This design was run with a modified .lib file in place of the original IHP SG13G2 PDK's. Gate delays, capacitances and power were changed (see the excerpt below), so these are not the results of the original IHP SG13G2. The PDK's .lef, .gds and wire RC files are unchanged.

**src/rtl/cfg_reg_arbiter.sv**
```systemverilog
// Round-robin write arbiter for the shared 5-entry configuration bank (ports A and B).
// Define CFG_SHADOW_EN to stage writes in shadow registers that commit on commit_strobe.
module cfg_reg_arbiter #(
  parameter int NUM_REGS = 5,
  parameter int ADDR_W   = 7,
  parameter int DATA_W   = 8
) (
  input  logic              m_clk,
  input  logic              rst_n,
  input  logic              a_req,
  input  logic [ADDR_W-1:0] a_addr,
  input  logic [DATA_W-1:0] a_data,
  output logic              a_gnt,
  input  logic              b_req,
  input  logic [ADDR_W-1:0] b_addr,
  input  logic [DATA_W-1:0] b_data,
  output logic              b_gnt,
  input  logic              commit_strobe,
  output logic              err_addr,
  output logic              pending,
  output logic [DATA_W-1:0] reg_0,
  output logic [DATA_W-1:0] reg_1,
  output logic [DATA_W-1:0] reg_2,
  output logic [DATA_W-1:0] reg_3,
  output logic [DATA_W-1:0] reg_4
);

  localparam int IDX_W = (NUM_REGS > 1) ? $clog2(NUM_REGS) : 1;

  typedef enum logic {IDLE, GRANT} state_t;
  typedef enum logic {WIN_A, WIN_B} winner_t;

  state_t              state_q, state_d;
  winner_t             lastWinner_q, lastWinner_d;
  logic                aGnt_q, aGnt_d;
  logic                bGnt_q, bGnt_d;
  logic                errAddr_q, errAddr_d;
  logic                wrEn;
  logic [ADDR_W-1:0]   wrAddr;
  logic [DATA_W-1:0]   wrData;
  logic                wrInRange;
  logic [IDX_W-1:0]    wrIdx;
  logic [NUM_REGS-1:0] writeMask;
  logic [DATA_W-1:0]   active_q [NUM_REGS];

  // A wins a contest unless it was the last winner; GRANT is a dead cycle so each requester can drop req.
  always_comb begin
    state_d      = state_q;
    lastWinner_d = lastWinner_q;
    aGnt_d       = 1'b0;
    bGnt_d       = 1'b0;
    errAddr_d    = 1'b0;
    wrEn         = 1'b0;
    wrAddr       = a_addr;
    wrData       = a_data;
    case (state_q)
      IDLE: begin
        if (a_req || b_req) begin
          if (a_req && (!b_req || (lastWinner_q == WIN_B))) begin
            aGnt_d       = 1'b1;
            lastWinner_d = WIN_A;
            wrAddr       = a_addr;
            wrData       = a_data;
          end else begin
            bGnt_d       = 1'b1;
            lastWinner_d = WIN_B;
            wrAddr       = b_addr;
            wrData       = b_data;
          end
          wrEn      = 1'b1;
          errAddr_d = (wrAddr >= ADDR_W'(NUM_REGS));
          state_d   = GRANT;
        end
      end
      GRANT:   state_d = IDLE;
      default: state_d = IDLE;
    endcase
  end

  always_ff @(posedge m_clk or negedge rst_n) begin
    if (!rst_n) begin
      state_q      <= IDLE;
      lastWinner_q <= WIN_B;
      aGnt_q       <= 1'b0;
      bGnt_q       <= 1'b0;
      errAddr_q    <= 1'b0;
    end else begin
      state_q      <= state_d;
      lastWinner_q <= lastWinner_d;
      aGnt_q       <= aGnt_d;
      bGnt_q       <= bGnt_d;
      errAddr_q    <= errAddr_d;
    end
  end

  // The range check uses the full address; only then do the low bits select an entry.
  assign wrInRange = (wrAddr < ADDR_W'(NUM_REGS));
  assign wrIdx     = wrAddr[IDX_W-1:0];

  always_comb begin
    writeMask = '0;
    for (int i = 0; i < NUM_REGS; i++) begin
      writeMask[i] = wrEn && wrInRange && (wrIdx == IDX_W'(i));
    end
  end

`ifdef CFG_SHADOW_EN
  logic [DATA_W-1:0]   shadow_q [NUM_REGS];
  logic [NUM_REGS-1:0] dirty_q, dirty_d;
  logic [NUM_REGS-1:0] commitMask;
  logic                pending_q;

  // A write landing on a commit edge stays dirty; its new value goes out on the next strobe.
  assign commitMask = commit_strobe ? dirty_q : '0;
  assign dirty_d    = (dirty_q & ~commitMask) | writeMask;

  always_ff @(posedge m_clk or negedge rst_n) begin
    if (!rst_n) begin
      for (int i = 0; i < NUM_REGS; i++) begin
        shadow_q[i] <= '0;
        active_q[i] <= '0;
      end
      dirty_q   <= '0;
      pending_q <= 1'b0;
    end else begin
      for (int i = 0; i < NUM_REGS; i++) begin
        if (writeMask[i]) shadow_q[i] <= wrData;
        if (commitMask[i]) active_q[i] <= shadow_q[i];
      end
      dirty_q   <= dirty_d;
      pending_q <= |dirty_d;
    end
  end

  assign pending = pending_q;
`else
  logic unused_commit;
  assign unused_commit = commit_strobe;

  always_ff @(posedge m_clk or negedge rst_n) begin
    if (!rst_n) begin
      for (int i = 0; i < NUM_REGS; i++) begin
        active_q[i] <= '0;
      end
    end else begin
      for (int i = 0; i < NUM_REGS; i++) begin
        if (writeMask[i]) active_q[i] <= wrData;
      end
    end
  end

  assign pending = 1'b0;
`endif

  assign a_gnt    = aGnt_q;
  assign b_gnt    = bGnt_q;
  assign err_addr = errAddr_q;
  assign reg_0    = active_q[0];
  assign reg_1    = active_q[1];
  assign reg_2    = active_q[2];
  assign reg_3    = active_q[3];
  assign reg_4    = active_q[4];

endmodule

```
**config.mk**
```make
export PLATFORM = ihp-sg13g2
export DESIGN_NAME = cfg_reg_arbiter
export DESIGN_NICKNAME = d
export VERILOG_FILES = /design/src/rtl/cfg_reg_arbiter.sv
export SDC_FILE = /design/constraint.sdc
export NUM_CORES = 1
export LEC_CHECK = 0
export ABC_AREA = 1
export BUFFER_PORTS_ARGS = -buffer_cell sg13g2_buf_4
export CAP_MARGIN = 20
export CORE_MARGIN = 20
export CORE_UTILIZATION = 40
export CTS_BUF_LIST = sg13g2_buf_8
export CTS_CLUSTER_DIAMETER = 100
export CTS_CLUSTER_SIZE = 6
export DETAILED_ROUTE_END_ITERATION = 12
export LIB_FILES = /design/modified/sg13g2_stdcell_typ_1p20V_25C.lib
export PLACE_DENSITY_LB_ADDON = 0.1
export SYNTH_ARGS = -nofsm -noshare
export SYNTH_HDL_FRONTEND = slang
export SYNTH_SLANG_ARGS = --single-unit
```
**constraint.sdc**
```tcl
create_clock -name m_clk -period 2.6 [get_ports m_clk]
set_input_delay 0.13 -clock m_clk [delete_from_list [all_inputs] [get_ports m_clk]]
set_output_delay 0.13 -clock m_clk [all_outputs]
set_load 0.01 [all_outputs]
```
**ihp-sg13g2_excerpts/config.mk**
```make
# Excerpt of ihp-sg13g2/config.mk
# The design's config.mk overrides what is set with ?=.
export DONT_USE_CELLS += \
sg13g2_lgcp_1 \
sg13g2_sighold \
sg13g2_slgcp_1 \
sg13g2_dfrbp_2
export IO_PLACER_V ?= Metal2
export IO_PLACER_H ?= Metal3
export CORE_MARGIN ?= 17.5
export PLACE_DENSITY ?= 0.65
export MIN_ROUTING_LAYER    ?= Metal2
export MAX_ROUTING_LAYER    ?= Metal5
```
**ihp-sg13g2_excerpts/tech.lef**
```lef
# Excerpt of ihp-sg13g2/lef/sg13g2_tech.lef
LAYER Metal1
  TYPE ROUTING ;
  DIRECTION HORIZONTAL ;
  PITCH 0.42 ;
  WIDTH 0.16 ;
END Metal1
LAYER Metal2
  TYPE ROUTING ;
  DIRECTION VERTICAL ;
  PITCH 0.48 ;
  WIDTH 0.20 ;
END Metal2
LAYER Metal3
  TYPE ROUTING ;
  DIRECTION HORIZONTAL ;
  PITCH 0.42 ;
  WIDTH 0.20 ;
END Metal3
LAYER Metal4
  TYPE ROUTING ;
  DIRECTION VERTICAL ;
  PITCH 0.48 ;
  WIDTH 0.20 ;
END Metal4
LAYER Metal5
  TYPE ROUTING ;
  DIRECTION HORIZONTAL ;
  PITCH 0.42 ;
  WIDTH 0.20 ;
END Metal5
# Excerpt of ihp-sg13g2/lef/sg13g2_stdcell.lef
SITE CoreSite
  CLASS CORE ;
  SIZE 0.48 BY 3.78 ;
END CoreSite
```
**ihp-sg13g2_excerpts/setRC.tcl**
```tcl
# Excerpt of ihp-sg13g2/setRC.tcl
# Resistance in kohm and capacitance in pF, per um of wire. Final timing uses extracted values instead.
set_layer_rc -layer Metal2 -resistance 2.53519E-03 -capacitance 1.69121E-04
set_layer_rc -layer Metal3 -resistance 1.54329E-03 -capacitance 1.82832E-04
set_layer_rc -layer Metal4 -resistance 6.31424E-04 -capacitance 1.66454E-04
set_layer_rc -layer Metal5 -resistance 6.84051E-04 -capacitance 8.57431E-05
set_wire_rc -signal -resistance 2.07259E-03 -capacitance 1.73072E-04
set_wire_rc -clock -resistance 2.48603E-03 -capacitance 1.44812E-04
```
**ihp-sg13g2_excerpts/modified/cells.lib**
```liberty
/* modified .lib: these are not the original PDK's values */
/* An excerpt, not the whole library; the values are the modified ones that the flow read. It holds,
   for a selection of cell families, the type with the most instances after synthesis of the first
   run. Some cells of the worst setup path after layout of the first run are included. Some of that
   path's arcs have their delay table, with only the index points near the path's slews and loads.
   Further tables are examples, with their first few index points only. Other cells, attributes and
   tables are omitted. */
/* /design/modified/sg13g2_stdcell_typ_1p20V_25C.lib (modified) */
library (sg13g2_stdcell_typ_1p20V_25C) {
  delay_model : table_lookup;
  capacitive_load_unit (1,pf);
  leakage_power_unit : "1pW";
  time_unit : "1ns";
  voltage_unit : "1V";
  input_threshold_pct_fall : 50;
  input_threshold_pct_rise : 50;
  nom_voltage : 1.2;
  output_threshold_pct_fall : 50;
  output_threshold_pct_rise : 50;
  slew_lower_threshold_pct_fall : 20;
  slew_lower_threshold_pct_rise : 20;
  slew_upper_threshold_pct_fall : 80;
  slew_upper_threshold_pct_rise : 80;
  power_lut_template (POWER_7x7ds1) {
    variable_1 : input_transition_time;
    variable_2 : total_output_net_capacitance;
  }
  lu_table_template (TIMING_DELAY_7x7ds1) {
    variable_1 : input_net_transition;
    variable_2 : total_output_net_capacitance;
  }
  power_lut_template (passive_POWER_7x1ds1) {
    variable_1 : input_transition_time;
  }
  cell (sg13g2_a21o_1) {
    area : 12.7008;
    cell_leakage_power : 121.888;
    pin (X) {
      direction : "output";
      function : "((A1*A2)+B1)";
      timing () {
        related_pin : "A1";
        timing_sense : positive_unate;
        timing_type : combinational;
        cell_rise (TIMING_DELAY_7x7ds1) {
          index_1 ("0.0186, 0.0966");
          index_2 ("0.001, 0.0234");
          values ( \
            "0.132461, 0.248394", \
            "0.191295, 0.307433" \
          );
        }
      }
    }
    pin (A1) {
      direction : "input";
      capacitance : 0.0026904;
    }
    pin (A2) {
      direction : "input";
      capacitance : 0.00277927;
    }
    pin (B1) {
      direction : "input";
      capacitance : 0.00260531;
    }
  }
  cell (sg13g2_buf_1) {
    area : 7.2576;
    pin (X) {
      direction : "output";
      function : "A";
      timing () {
        related_pin : "A";
        timing_sense : positive_unate;
        timing_type : combinational;
        cell_rise (TIMING_DELAY_7x7ds1) {
          index_1 ("0.174, 0.3294, 0.6408");
          index_2 ("0.0234, 0.039");
          values ( \
            "0.295448, 0.370813", \
            "0.350678, 0.425902", \
            "0.430784, 0.505362" \
          );
        }
      }
    }
    pin (A) {
      direction : "input";
      capacitance : 0.0028066;
    }
  }
  cell (sg13g2_buf_2) {
    area : 9.072;
    cell_leakage_power : 123.451;
    pin (X) {
      direction : "output";
      function : "A";
    }
    pin (A) {
      direction : "input";
      capacitance : 0.00324788;
    }
  }
  cell (sg13g2_dfrbpq_1) {
    area : 48.9888;
    cell_leakage_power : 199.101;
    pin (Q) {
      direction : "output";
      function : "IQ";
      timing () {
        related_pin : "CLK";
        timing_sense : non_unate;
        timing_type : rising_edge;
        cell_fall (TIMING_DELAY_7x7ds1) {
          index_1 ("0.0186, 0.0966");
          index_2 ("0.001, 0.0234");
          values ( \
            "0.253027, 0.342954", \
            "0.314706, 0.404839" \
          );
        }
      }
    }
    pin (CLK) {
      direction : "input";
      capacitance : 0.00299125;
      internal_power () {
        rise_power (passive_POWER_7x1ds1) {
          index_1 ("0.0186, 0.0966");
          values ( \
            "0.00872697, 0.0084218" \
          );
        }
      }
    }
    pin (D) {
      direction : "input";
      capacitance : 0.00153319;
    }
    pin (RESET_B) {
      direction : "input";
      capacitance : 0.00549359;
    }
    ff (IQ,IQN) {
      clear : "RESET_B'";
      clocked_on : "CLK";
      next_state : "D";
    }
  }
  cell (sg13g2_inv_1) {
    area : 5.4432;
    cell_leakage_power : 41.5821;
    pin (Y) {
      direction : "output";
      function : "!(A)";
      timing () {
        related_pin : "A";
        timing_sense : negative_unate;
        timing_type : combinational;
        cell_rise (TIMING_DELAY_7x7ds1) {
          index_1 ("0.0186, 0.0966");
          index_2 ("0.001, 0.0234, 0.039");
          values ( \
            "0.0263228, 0.108668, 0.164015", \
            "0.0509868, 0.163045, 0.220598" \
          );
        }
      }
    }
    pin (A) {
      direction : "input";
      capacitance : 0.00298215;
    }
  }
  cell (sg13g2_nand2_1) {
    area : 7.2576;
    cell_leakage_power : 36.5605;
    pin (Y) {
      direction : "output";
      function : "!(A*B)";
      timing () {
        related_pin : "B";
        timing_sense : negative_unate;
        timing_type : combinational;
        cell_rise (TIMING_DELAY_7x7ds1) {
          index_1 ("0.0966, 0.174, 0.3294");
          index_2 ("0.001, 0.0234, 0.039");
          values ( \
            "0.0710418, 0.181523, 0.242098", \
            "0.0896755, 0.228616, 0.295736", \
            "0.114311, 0.302397, 0.386244" \
          );
        }
      }
      internal_power () {
        related_pin : "B";
        rise_power (POWER_7x7ds1) {
          index_1 ("0.0186, 0.0966");
          index_2 ("0.001, 0.0234");
          values ( \
            "0.00117007, 0.00125857", \
            "0.00107857, 0.00117692" \
          );
        }
      }
    }
    pin (A) {
      direction : "input";
      capacitance : 0.00317452;
    }
    pin (B) {
      direction : "input";
      capacitance : 0.00327593;
    }
  }
  cell (sg13g2_nand2_2) {
    area : 10.8864;
    pin (Y) {
      direction : "output";
      function : "!(A*B)";
      timing () {
        related_pin : "A";
        timing_sense : negative_unate;
        timing_type : combinational;
        cell_fall (TIMING_DELAY_7x7ds1) {
          index_1 ("0.0186, 0.0966, 0.174");
          index_2 ("0.0468, 0.078, 0.1296");
          values ( \
            "0.174742, 0.26518, 0.414664", \
            "0.231044, 0.32258, 0.472294", \
            "0.279946, 0.377098, 0.529006" \
          );
        }
      }
    }
    pin (A) {
      direction : "input";
      capacitance : 0.00615078;
    }
    pin (B) {
      direction : "input";
      capacitance : 0.00628444;
    }
  }
  cell (sg13g2_nand3_1) {
    area : 9.072;
    pin (Y) {
      direction : "output";
      function : "!(A*B*C)";
      timing () {
        related_pin : "B";
        timing_sense : negative_unate;
        timing_type : combinational;
        cell_fall (TIMING_DELAY_7x7ds1) {
          index_1 ("0.0966, 0.174, 0.3294");
          index_2 ("0.001, 0.0234");
          values ( \
            "0.107849, 0.303368", \
            "0.131154, 0.346271", \
            "0.162577, 0.419597" \
          );
        }
      }
    }
    pin (A) {
      direction : "input";
      capacitance : 0.00316775;
    }
    pin (B) {
      direction : "input";
      capacitance : 0.00331044;
    }
    pin (C) {
      direction : "input";
      capacitance : 0.00327709;
    }
  }
  cell (sg13g2_nor2_1) {
    area : 7.2576;
    cell_leakage_power : 41.4618;
    pin (Y) {
      direction : "output";
      function : "!(A+B)";
    }
    pin (A) {
      direction : "input";
      capacitance : 0.00328393;
    }
    pin (B) {
      direction : "input";
      capacitance : 0.00315258;
    }
  }
  cell (sg13g2_nor2_2) {
    area : 10.8864;
    pin (Y) {
      direction : "output";
      function : "!(A+B)";
      timing () {
        related_pin : "B";
        timing_sense : negative_unate;
        timing_type : combinational;
        cell_rise (TIMING_DELAY_7x7ds1) {
          index_1 ("0.174, 0.3294");
          index_2 ("0.0234, 0.039");
          values ( \
            "0.258581, 0.33988", \
            "0.327995, 0.426699" \
          );
        }
      }
    }
    pin (A) {
      direction : "input";
      capacitance : 0.00626759;
    }
    pin (B) {
      direction : "input";
      capacitance : 0.00605267;
    }
  }
  cell (sg13g2_o21ai_1) {
    area : 9.072;
    cell_leakage_power : 55.7216;
    pin (Y) {
      direction : "output";
      function : "!((A1+A2)*B1)";
      timing () {
        related_pin : "A1";
        timing_sense : negative_unate;
        timing_type : combinational;
        cell_rise (TIMING_DELAY_7x7ds1) {
          index_1 ("0.0186, 0.0966, 0.174");
          index_2 ("0.001, 0.0234");
          values ( \
            "0.082215, 0.275061", \
            "0.117278, 0.314919", \
            "0.140077, 0.349031" \
          );
        }
      }
      internal_power () {
        related_pin : "B1";
        rise_power (POWER_7x7ds1) {
          index_1 ("0.0186, 0.0966, 0.174");
          index_2 ("0.001, 0.0234");
          values ( \
            "0.00136365, 0.00177718", \
            "0.00124016, 0.00158713", \
            "0.00135955, 0.00147065" \
          );
        }
      }
    }
    pin (A1) {
      direction : "input";
      capacitance : 0.0032704;
    }
    pin (A2) {
      direction : "input";
      capacitance : 0.00324038;
    }
    pin (B1) {
      direction : "input";
      capacitance : 0.00311334;
    }
  }
  cell (sg13g2_or2_1) {
    area : 9.072;
    cell_leakage_power : 89.6181;
    pin (X) {
      direction : "output";
      function : "(A+B)";
      timing () {
        related_pin : "A";
        timing_sense : positive_unate;
        timing_type : combinational;
        cell_rise (TIMING_DELAY_7x7ds1) {
          index_1 ("0.0186, 0.0966, 0.174");
          index_2 ("0.001, 0.0234");
          values ( \
            "0.0580577, 0.126011", \
            "0.0963363, 0.164829", \
            "0.121022, 0.19041" \
          );
        }
      }
    }
    pin (A) {
      direction : "input";
      capacitance : 0.00219719;
    }
    pin (B) {
      direction : "input";
      capacitance : 0.00204444;
    }
  }
  cell (sg13g2_tielo) {
    area : 7.2576;
    cell_leakage_power : 31.8164;
    pin (L_LO) {
      direction : "output";
      function : "0";
    }
  }
}
```
Results with the modified .lib:
# The excerpt's cells in the synthesized netlist of the first run
# synth_cells_by_type
cell_type	n	total_area_um2
nand2_1	65	471.7
o21ai_1	54	489.9
nand3_1	48	435.5
dfrbpq_1	45	2204.5
inv_1	18	98.0
buf_2	8	72.6
nand2_2	5	54.4
nor2_1	4	29.0
nor2_2	2	21.8
or2_1	2	18.1
a21o_1	1	12.7
buf_1	1	7.3
tielo	1	7.3
other types (5)	12	205.0
all cells	266	4127.8

# Worst setup path after layout of the first run, arc by arc
# Extracted parasitics: loads include the wires, and delays are computed at the effective capacitance, not at the whole load.
# layout_launch
kind	reg2reg
launch_clk_at_ns	0.3517
# layout_path_arcs
cell_type	pins	edge_in_out	input_wire_delay_ns	in_slew_ns	output_load_pF	arc_delay_ns
dfrbpq_1	CLK->Q	rise->fall	0.0000	0.0572	0.0082	0.3124
nand2_1	A->Y	fall->rise	0.0001	0.0559	0.0072	0.0728
nand2_2	A->Y	rise->fall	0.0001	0.0607	0.0481	0.2083
nand2_1	B->Y	fall->rise	0.0006	0.2056	0.0088	0.1465
nand3_1	B->Y	rise->fall	0.0001	0.1083	0.0214	0.2923
nor2_2	B->Y	fall->rise	0.0002	0.2700	0.0326	0.3555
buf_1	A->X	rise->rise	0.0006	0.2999	0.0321	0.3819
nand3_1	B->Y	rise->fall	0.0001	0.2380	0.0064	0.1999
nand2_1	A->Y	fall->rise	0.0001	0.1518	0.0027	0.0802
# layout_path_end
arrival_ns	2.4035
t_required_ns	2.7514
path_slack_ns	0.3478

Results with the modified .lib:
==> results of run 1 <==
state kept, by name, summed over array words and instances, names as in the netlist:
name	flops
b_gnt	1
reg_4	8
reg_1	8
reg_3	8
a_gnt	1
err_addr	1
lastWinner_q	1
state_q	1
reg_0	8
reg_2	8
layout by cell type (no fill, tap or decap):
| master | count |
|---|---|
| or2_1 | 2 |
| buf_2 | 1 |
| nand2b_1 | 1 |
| inv_1 | 21 |
| nand3_1 | 48 |
| buf_8 | 9 |
| dfrbpq_1 | 45 |
| nand2_1 | 65 |
| nand2_2 | 5 |
| nor2_1 | 4 |
| a21o_1 | 1 |
| tielo | 1 |
| o21ai_1 | 54 |
| buf_4 | 76 |
| buf_1 | 32 |
| nor2_2 | 2 |
| inv_2 | 1 |
| inv_4 | 3 |
worst paths after layout:
check / cells past startpoint / slack, ps / end
worst max register to register: 8 / 350 / reg_3[7]
worst max-delay path: 8 / 350 / reg_3[7]
worst min register to register: 2 / 500 / reg_0[3]
max in group asynchronous: 3 / 1520 / reg_1[4]
min in group m_clk: 5 / 230 / err_addr
worst min-delay path: 1 / 160 / reg_2[2]
cell type report:
class                      count  share of cell area
clock buffer                   9              0.0388
clock inverter                 3             0.00299
multi-input combinational    182               0.282
tie                            1             0.00133
timing repair buffer         109               0.246
inverter                      22              0.0252
sequential                    45               0.403
stage by stage:
step | setup WS, ps | power [W] | util
floorplan | 676 | 0.00128 | -
global placement | 386 | 0.00157 | 0.526
detailed placement | 344 | 0.00157 | 0.526
CTS | 305 | 0.00192 | 0.549
global route | 89.0 | 0.00200 | 0.549
finish | 348 | 0.00188 | 0.549
report_power, final:
group	switching [W]	internal, W
Sequential	0.0000928	0.000989
Clock	0.000192	0.000149
Combinational	0.000273	0.000186
Total	0.000558	0.00132
logic make-up (layout without fill, tap and decap cells):
logic type	Yosys count	after routing
AOI/OAI and AO/OA	55	55
buffers and inverters	38	143
DFF	45	45
other	1	1
and+or+nand+nor	127	127
layer usage:
layer	share of wire	wire length, um	up-vias	GRT usage
Metal2	0.54	5040	905	0.165
Metal4	0.0065	61	0	0
Metal5	0	0	-	0
Metal3	0.45	4240	11	0.109
Metal1	-	-	1124	-
==> reports/qor.txt, run 1 <==
status -> complete, no violations
sequential cell area -> 2200 um^2
VDD IR max -> 3.85 mV
fin area -> 5460 um^2
clk_skew -> 4.38 ps
RePlAce Congestion -> 0.525
Die Height -> 142 um
DRT Wirelength -> 9.35 mm
Max Cap Viol -> 0
vias in the first global route -> 2177
max-fanout violation count -> 0
final hold violations -> 0
Multi-input gate area -> 1540 um^2
# fillers -> 603
Vias -> 2040
Top delay family on crit path -> simple AND/OR/NAND/NOR gates
Initial DRC Count -> 94
Initial Utilization -> 0.415
clock root buffer -> buf_8
Max clock buf depth -> 2
Post-Syn Area -> 4130 um^2
sequential share of the synthesized area -> 0.534
largest family of logic cells by synthesized area -> simple AND/OR/NAND/NOR gates
tap cells -> 0
most frequent cell after synthesis -> nand2_1
final cell count without fillers -> 371
clock sink count -> 45
#FFs+latches synth -> 45
row count -> 26
Residual DRC -> 0
Synth top area share -> 0.534
diodes inserted -> 0
Post-synth top flop -> dfrbpq_1
remaining antenna violation count -> 0
worst relative slew slack -> 0.791
HP Class -> primary input to asynchronous set/reset pin
CTS clk-pin slew, worst paths -> 60 ps
syn_area_per_cell -> 15.5 um^2
CP required -> 2750 ps
number of antenna violations at the first check in global routing -> 0
RSZ-0062 raised after global routing -> no
most used cell, CP -> nand2_1
Num CTS Buffers -> 9
CTS tree -> built
router iterations before antenna repair -> 4
die area -> 20000 um^2
crit path buf inv count -> 1
final setup violating endpoints -> 0
Fin Hold WS -> 163 ps
CTS H-tree depth -> 3
CP max stage delay -> 380 ps
die width -> 142 um
reg2reg start -> lastWinner_q
HPWL Detailed -> 7.51 mm
Crit Path Max Fanout -> 8
share of cells above drive strength 1 -> 0.261
Critical path origin -> lastWinner_q
multiplexer area fraction after synthesis -> 0
routed len/inst -> 25.2 um
core area -> 9950 um^2
Lkg Pwr -> 171 nW
gr usage total -> 0.0669
placed cell count -> 359
max-slew violation count -> 0
post-CTS sizing -> 0
xor-xnor portion of the synthesized cell area -> 0
measured slew at the worst slew-check pin -> 524 ps
Post-CTS Setup Bufs -> 0
Power Density -> 344 nW/um^2
Fin Setup TNS -> 0 ps
Port Buf Inserts -> 76
Netlist cell types -> 18
WP data arrival -> 2400 ps
synthesized instance count -> 266
Critical Path Sink Type -> flop
Area growth, synth to finish -> 32.4%
CP Cell Sequence -> nand2_1, nand2_2, nand2_1, nand3_1, nor2_2, buf_1, nand3_1, nand2_1
CP Class -> flop to flop
Mapped Nets -> 301
Compound-Gate Fraction of Synth Area -> 0.122
Area contributors post-synth -> dfrbpq_1, o21ai_1, nand2_1
NumNets Final -> 405
Synth Warn # -> 1
post-synth top area cell -> dfrbpq_1
fmax -> 444 MHz
Final Cycle Share -> 0.866
grt ovf -> 0
largest net degree at the start of global routing -> 9
via/cell ratio -> 5.50
IO Count -> 79
Placement Cell Area -> 5240 um^2
Clock Latency Late Sink -> 350 ps
Simple-Gate Fraction of Synth Area -> 0.252
top post-synthesis cells by count -> nand2_1, o21ai_1, nand3_1
hold buffers post-CTS -> 0
crit path launch type -> flop
slowest CP cell -> buf_1
first-pass GRT wire length -> 14.4 mm
Final min period -> 2250 ps
Note: power is estimated with default switching activity, not from simulation.
==> run 2: changes to the inputs <==
- ABC_AREA: 1 -> unset
- MAX_ROUTING_LAYER: unset -> Metal4
Results with the modified .lib:
==> reports/qor.txt, run 2 <==
measured slew at the worst slew-check pin -> 634 ps (was 524 ps)
gr usage total -> 0.0864 (was 0.0669)
CP Cell Sequence -> nand2b_2, a21o_1, a21oi_1, nand2_1, mux2_1 (was nand2_1, nand2_2, nand2_1, nand3_1, nor2_2, buf_1, nand3_1, nand2_1)
fin area -> 4970 um^2 (was 5460 um^2)
register-to-register setup slack -> 400 ps (was 350 ps)
Die Height -> 135 um (was 142 um)
Critical Path Sink Type -> flop (unchanged)
number of antenna violations at the first check in global routing -> 0 (unchanged)
reg2reg start -> lastWinner_q (unchanged)
routed wl Metal4 -> 21 um (was 61 um)
Initial Utilization -> 0.420 (was 0.415)
clock sink count -> 45 (unchanged)
Final min period -> 2200 ps (was 2250 ps)
Post-Syn Area -> 3630 um^2 (was 4130 um^2)
# fillers -> 437 (was 603)
top post-synthesis cells by count -> dfrbpq_1, mux2_1, mux2_2 (was nand2_1, o21ai_1, nand3_1)
IO Count -> 79 (unchanged)
Sw Ratio -> 0.228 (was 0.296)
synthesized instance count -> 143 (was 266)
vias in the first global route -> 1525 (was 2177)
most frequent cell after synthesis -> dfrbpq_1 (was nand2_1)
sequential share of the synthesized area -> 0.608 (was 0.534)
Initial DRC Count -> 77 (was 94)
tap cells -> 0 (unchanged)
share of cells above drive strength 1 -> 0.424 (was 0.261)
WP data arrival -> 2340 ps (was 2400 ps)
most common cell after layout, fill and taps aside -> buf_4 (unchanged)
routed len/inst -> 33.7 um (was 25.2 um)
grt ovf -> 0 (unchanged)
Clk pwr share -> 0.244 (was 0.181)
Placement Cell Area -> 4720 um^2 (was 5240 um^2)
CTS tree -> built (unchanged)
worst r2r dst -> reg_3[5] (was reg_3[7])
Routed Metal2 length -> 4.39 mm (was 5.04 mm)
router iterations before antenna repair -> 4 (unchanged)
P_sw -> 0.000313 W (was 0.000558 W)
R2R depth -> 5 (was 8)
remaining antenna violation count -> 0 (unchanged)
slowest CP cell -> nand2_1 (was buf_1)
Netlist cell types -> 25 (was 18)
worst relative slew slack -> 0.747 (was 0.791)
diodes inserted -> 0 (unchanged)
Mapped Nets -> 178 (was 301)
Post-synth top flop -> dfrbpq_1 (unchanged)
clk_skew -> 2.27 ps (was 4.38 ps)
Layout Utilization -> 0.576 (was 0.549)
Port Buf Inserts -> 76 (unchanged)
status -> complete, no violations (unchanged)
Comb power frac -> 0.136 (was 0.244)
Multi-input gate area -> 1280 um^2 (was 1540 um^2)
NumNets Final -> 272 (was 405)
Num CTS Buffers -> 9 (unchanged)
DRT Wirelength -> 8.01 mm (was 9.35 mm)
max-fanout violation count -> 0 (unchanged)
WL Metal3 -> 3.60 mm (was 4.24 mm)
Hold Path End -> a_gnt
final setup violating endpoints -> 0 (unchanged)
Fin Hold WS -> 162 ps (was 163 ps)
Final Cycle Share -> 0.847 (was 0.866)
hold buffers post-CTS -> 0 (unchanged)
Sequential Power Share -> 0.620 (was 0.575)
HP Class -> primary input to flop (was primary input to asynchronous set/reset pin)
core area -> 8620 um^2 (was 9950 um^2)
Power Density -> 277 nW/um^2 (was 344 nW/um^2)
Synth top area share -> 0.608 (was 0.534)
crit path launch type -> flop (unchanged)
syn_area_per_cell -> 25.4 um^2 (was 15.5 um^2)
Synth Warn # -> 1 (unchanged)
CTS H-tree depth -> 3 (unchanged)
Lkg Pwr -> 150 nW (was 171 nW)
Area contributors post-synth -> dfrbpq_1, mux2_1, mux2_2 (was dfrbpq_1, o21ai_1, nand2_1)
die area -> 18300 um^2 (was 20000 um^2)
Vias -> 1388 (was 2040)
row count -> 24 (was 26)
hold_sp -> a_req
clock root buffer -> buf_8 (unchanged)
RePlAce Congestion -> 0.669 (was 0.525)
CP max stage delay -> 590 ps (was 380 ps)
HPWL Detailed -> 6.48 mm (was 7.51 mm)
internal power -> 0.00106 W (was 0.00132 W)
VDD IR max -> 2.47 mV (was 3.85 mV)
#FFs+latches synth -> 45 (unchanged)
Max Cap Viol -> 0 (unchanged)
largest net degree at the start of global routing -> 9 (unchanged)
Residual DRC -> 0 (unchanged)
die width -> 135 um (was 142 um)
Crit Path Max Fanout -> 8 (unchanged)
hold depth -> 3
Area growth, synth to finish -> 37.0% (was 32.4%)
most frequent cells in the layout -> buf_4, dfrbpq_1, mux2_1, buf_1 (was buf_4, nand2_1, o21ai_1, nand3_1, dfrbpq_1)
sequential cell area -> 2200 um^2 (unchanged)
CP Class -> flop to flop (unchanged)
Fin Setup TNS -> 0 ps (unchanged)
Max clock buf depth -> 2 (unchanged)
max-slew violation count -> 0 (unchanged)
post-synth top area cell -> dfrbpq_1 (unchanged)
CTS clk-pin slew, worst paths -> 60 ps (about the same)
CP required -> 2740 ps (was 2750 ps)
fmax -> 454 MHz (was 444 MHz)
via/cell ratio -> 5.83 (was 5.50)
RSZ-0062 raised after global routing -> no (unchanged)
first-pass GRT wire length -> 11.7 mm (was 14.4 mm)
Clock Latency Late Sink -> 350 ps (about the same)
final hold violations -> 0 (unchanged)
-- run 2: changes by cell type after synthesis, sizes merged, moves of 3 or more --
cell,delta
o21ai,-50
inv,-18
nand2,-64
nand4,+3
nand3,-43
mux2,+50
buf,-9
-- run 2: power groups by stage --
stage	Clock, W	Sequential, W	Combinational (W)
detailed placement	0	0.000866	0.000191
global placement	0	0.000864	0.000184
finish	0.000335	0.000852	0.000188
CTS	0.000345	0.000854	0.000192
floorplan	0	0.000870	0.0000667
global route	0.000371	0.000858	0.000205
-- run 2: through the flow --
stage	setup WS [ps]	std cells	total power, W
after global routing	194	238	0.00143
after detailed placement	87.3	225	0.00106
after global placement	179	225	0.00105
after CTS	80.7	237	0.00139
final	397	238	0.00138
after floorplan	728	143	0.000936
-- run 2: worst max-delay path: cells and delay by family, from the launching register on --
kind               cells  cell delay [ps]
and+or+nand+nor        2              790
DFF                    1              330
AOI/OAI and AO/OA      2              410
muxes                  1              450
-- run 2: cell type report --
type	instances	share of cell area
Timing Repair Buffer	90	0.246
Clock buffer	9	0.0427
Clock inverter	3	0.00329
Tie cell	1	0.00146
Sequential cell	45	0.444
Multi-Input combinational cell	86	0.259
Inverter	4	0.00438
-- run 2: cell families after synthesis --
group / synth area share
and+or+nand+nor: 0.0801
muxes: 0.255
AOI/OAI and AO/OA: 0.0195
other: 0.00200
buffers and inverters: 0.0355
DFF: 0.608
-- run 2: metal layers --
metal	part of all wire	track usage
Metal2	0.55	0.162
Metal3	0.45	0.0947
Metal5	0	-
Metal4	0.0026	0
-- run 2: worst max-delay path by stage --
stage	from	endpoint	cells after the start
floorplan	lastWinner_q	reg_4[0]	7
global placement	a_addr[3]	reg_4[0]	6
detailed placement	a_addr[3]	reg_4[5]	6
CTS	lastWinner_q	reg_4[5]	5
global route	lastWinner_q	reg_0[2]	6
finish	lastWinner_q	reg_3[5]	5
-- run 2: repair_timing --
| item | in CTS | in global routing |
|---|---|---|
| resized for setup | 0 | 0 |
| setup endpoints to repair | 0 | 8 |
| setup buffers | 0 | 1 |
==> run 3: changes to the inputs <==
- clock period: 2.6 -> 2.1 ns (I/O delays scaled with it)
Results with the modified .lib:
==> reports/qor.txt, run 3 (synthesis results as in run 2) <==
status -> complete, no violations (unchanged)
core area -> 8620 um^2 (unchanged)
measured slew at the worst slew-check pin -> 409 ps (was 634 ps)
Fin Setup TNS -> 0 ps (unchanged)
Max Cap Viol -> 0 (unchanged)
Initial DRC Count -> 67 (was 77)
hold_sp -> a_req (unchanged)
max-fanout violation count -> 0 (unchanged)
router iterations before antenna repair -> 4 (unchanged)
CP Cell Sequence -> nand2b_2, a21o_1, a21oi_1, nand2_2, mux2_1 (was nand2b_2, a21o_1, a21oi_1, nand2_1, mux2_1)
crit path buf inv count -> 0 (unchanged)
CP max stage delay -> 410 ps (was 590 ps)
Clock Latency Late Sink -> 350 ps (about the same)
Die Height -> 135 um (unchanged)
CP Class -> flop to flop (unchanged)
NumNets Final -> 274 (was 272)
routed len/inst -> 32.5 um (was 33.7 um)
crit path launch type -> flop (unchanged)
Power Density -> 339 nW/um^2 (was 277 nW/um^2)
RSZ-0062 raised after global routing -> yes (was no)
WP data arrival -> 2130 ps (was 2340 ps)
die width -> 135 um (unchanged)
Max clock buf depth -> 2 (unchanged)
max-slew violation count -> 0 (unchanged)
most frequent cells in the layout -> buf_4, dfrbpq_1, mux2_1, buf_8, buf_1 (was buf_4, dfrbpq_1, mux2_1, buf_1)
vias in the first global route -> 1559 (was 1525)
Post-CTS Setup Bufs -> 0 (unchanged)
gr usage total -> 0.0848 (was 0.0864)
Placement Cell Area -> 4760 um^2 (was 4720 um^2)
die area -> 18300 um^2 (unchanged)
Critical Path Sink Type -> flop (unchanged)
remaining antenna violation count -> 0 (unchanged)
final setup violating endpoints -> 0 (unchanged)
Final Cycle Share -> 0.948 (was 0.847)
placed cell count -> 228 (was 225)
Num CTS Buffers -> 9 (unchanged)
number of antenna violations at the first check in global routing -> 0 (unchanged)
fin area -> 5030 um^2 (was 4970 um^2)
Port Buf Inserts -> 76 (unchanged)
HP Class -> primary input to flop (unchanged)
fmax -> 502 MHz (was 454 MHz)
CP required -> 2240 ps (was 2740 ps)
DRT Wirelength -> 7.79 mm (was 8.01 mm)
share of cells above drive strength 1 -> 0.450 (was 0.424)
Fin Hold WS -> 114 ps (was 162 ps)
Top delay family on crit path -> simple AND/OR/NAND/NOR gates (unchanged)
Crit Path Max Fanout -> 8 (unchanged)
final cell count without fillers -> 240 (was 238)
VDD IR max -> 3.07 mV (was 2.47 mV)
Area growth, synth to finish -> 38.7% (was 37.0%)
Residual DRC -> 0 (unchanged)
final hold violations -> 0 (unchanged)
CTS clk-pin slew, worst paths -> 50 ps (was 60 ps)
row count -> 24 (unchanged)
hold buffers post-CTS -> 0 (unchanged)
Final min period -> 1990 ps (was 2200 ps)
grt ovf -> 0 (unchanged)
clock root buffer -> buf_8 (unchanged)
CTS H-tree depth -> 3 (unchanged)
reg2reg start -> lastWinner_q (unchanged)
largest net degree at the start of global routing -> 9 (unchanged)
tap cells -> 0 (unchanged)
CTS tree -> built (unchanged)
RePlAce Congestion -> 0.665 (was 0.669)
clk_skew -> 2.56 ps (was 2.27 ps)
Layout Utilization -> 0.583 (was 0.576)
Initial Utilization -> 0.420 (unchanged)
worst relative slew slack -> 0.837 (was 0.747)
clock sink count -> 45 (unchanged)
slowest CP cell -> nand2_2 (was nand2_1)
diodes inserted -> 0 (unchanged)
HPWL Detailed -> 6.37 mm (was 6.48 mm)
Lkg Pwr -> 149 nW (was 150 nW)
via/cell ratio -> 5.72 (was 5.83)
Critical path origin -> lastWinner_q (unchanged)
most common cell after layout, fill and taps aside -> buf_4 (unchanged)
IO Count -> 79 (unchanged)
first-pass GRT wire length -> 11.6 mm (was 11.7 mm)
Vias -> 1372 (was 1388)
-- run 3: metrics by stage --
| stage | setup WS, ps | total power, W |
|---|---|---|
| final | 110 | 0.00170 |
| after floorplan | 228 | 0.00116 |
| after global routing | -3.78 | 0.00177 |
| after global placement | -16.7 | 0.00130 |
| after detailed placement | -52.7 | 0.00131 |
| after CTS | -57.8 | 0.00172 |
-- run 3: cell type report --
class	count	area, um^2
fillers	431	3590
clock inverters	3	16.3
tie cells	1	7.26
multi-input cells	86	1300
inverters	4	21.8
flip-flops and latches	45	2200
clock buffers	9	212
repair buffers	92	1270
-- run 3: worst min-delay path, stage by stage --
cell and delay (ps):
buf_4 130, nand2_1 80, nor2_1 80
-- run 3: worst paths after layout --
path | depth (start not counted) | slack, ps | end
hold reg to reg | 1 | 550 | a_gnt
min in group asynchronous | 1 | 130 | a_gnt
max in group asynchronous | 3 | 1230 | reg_4[0]
setup reg to reg | 5 | 110 | reg_3[4]
setup / recovery | 5 | 110 | reg_3[4]
hold / removal | 3 | 110 | a_gnt
-- run 3: where the power goes --
part	switching, W	internal [W]	total (W)
Combinational	0.000114	0.000118	0.000232
Sequential	0.0000420	0.00101	0.00106
Clock	0.000231	0.000184	0.000415
-- run 3: what timing repair did --
item,in CTS,in global routing
hold endpoints to repair,0,0
resized for setup,0,9
pin swaps,0,2
endpoints found under the setup margin,16,29
-- run 3: routing by layer --
metal / track usage / routed length (um)
Metal5: - / 0
Metal4: 0 / 26
Metal3: 0.0992 / 3730
Metal2: 0.151 / 4030
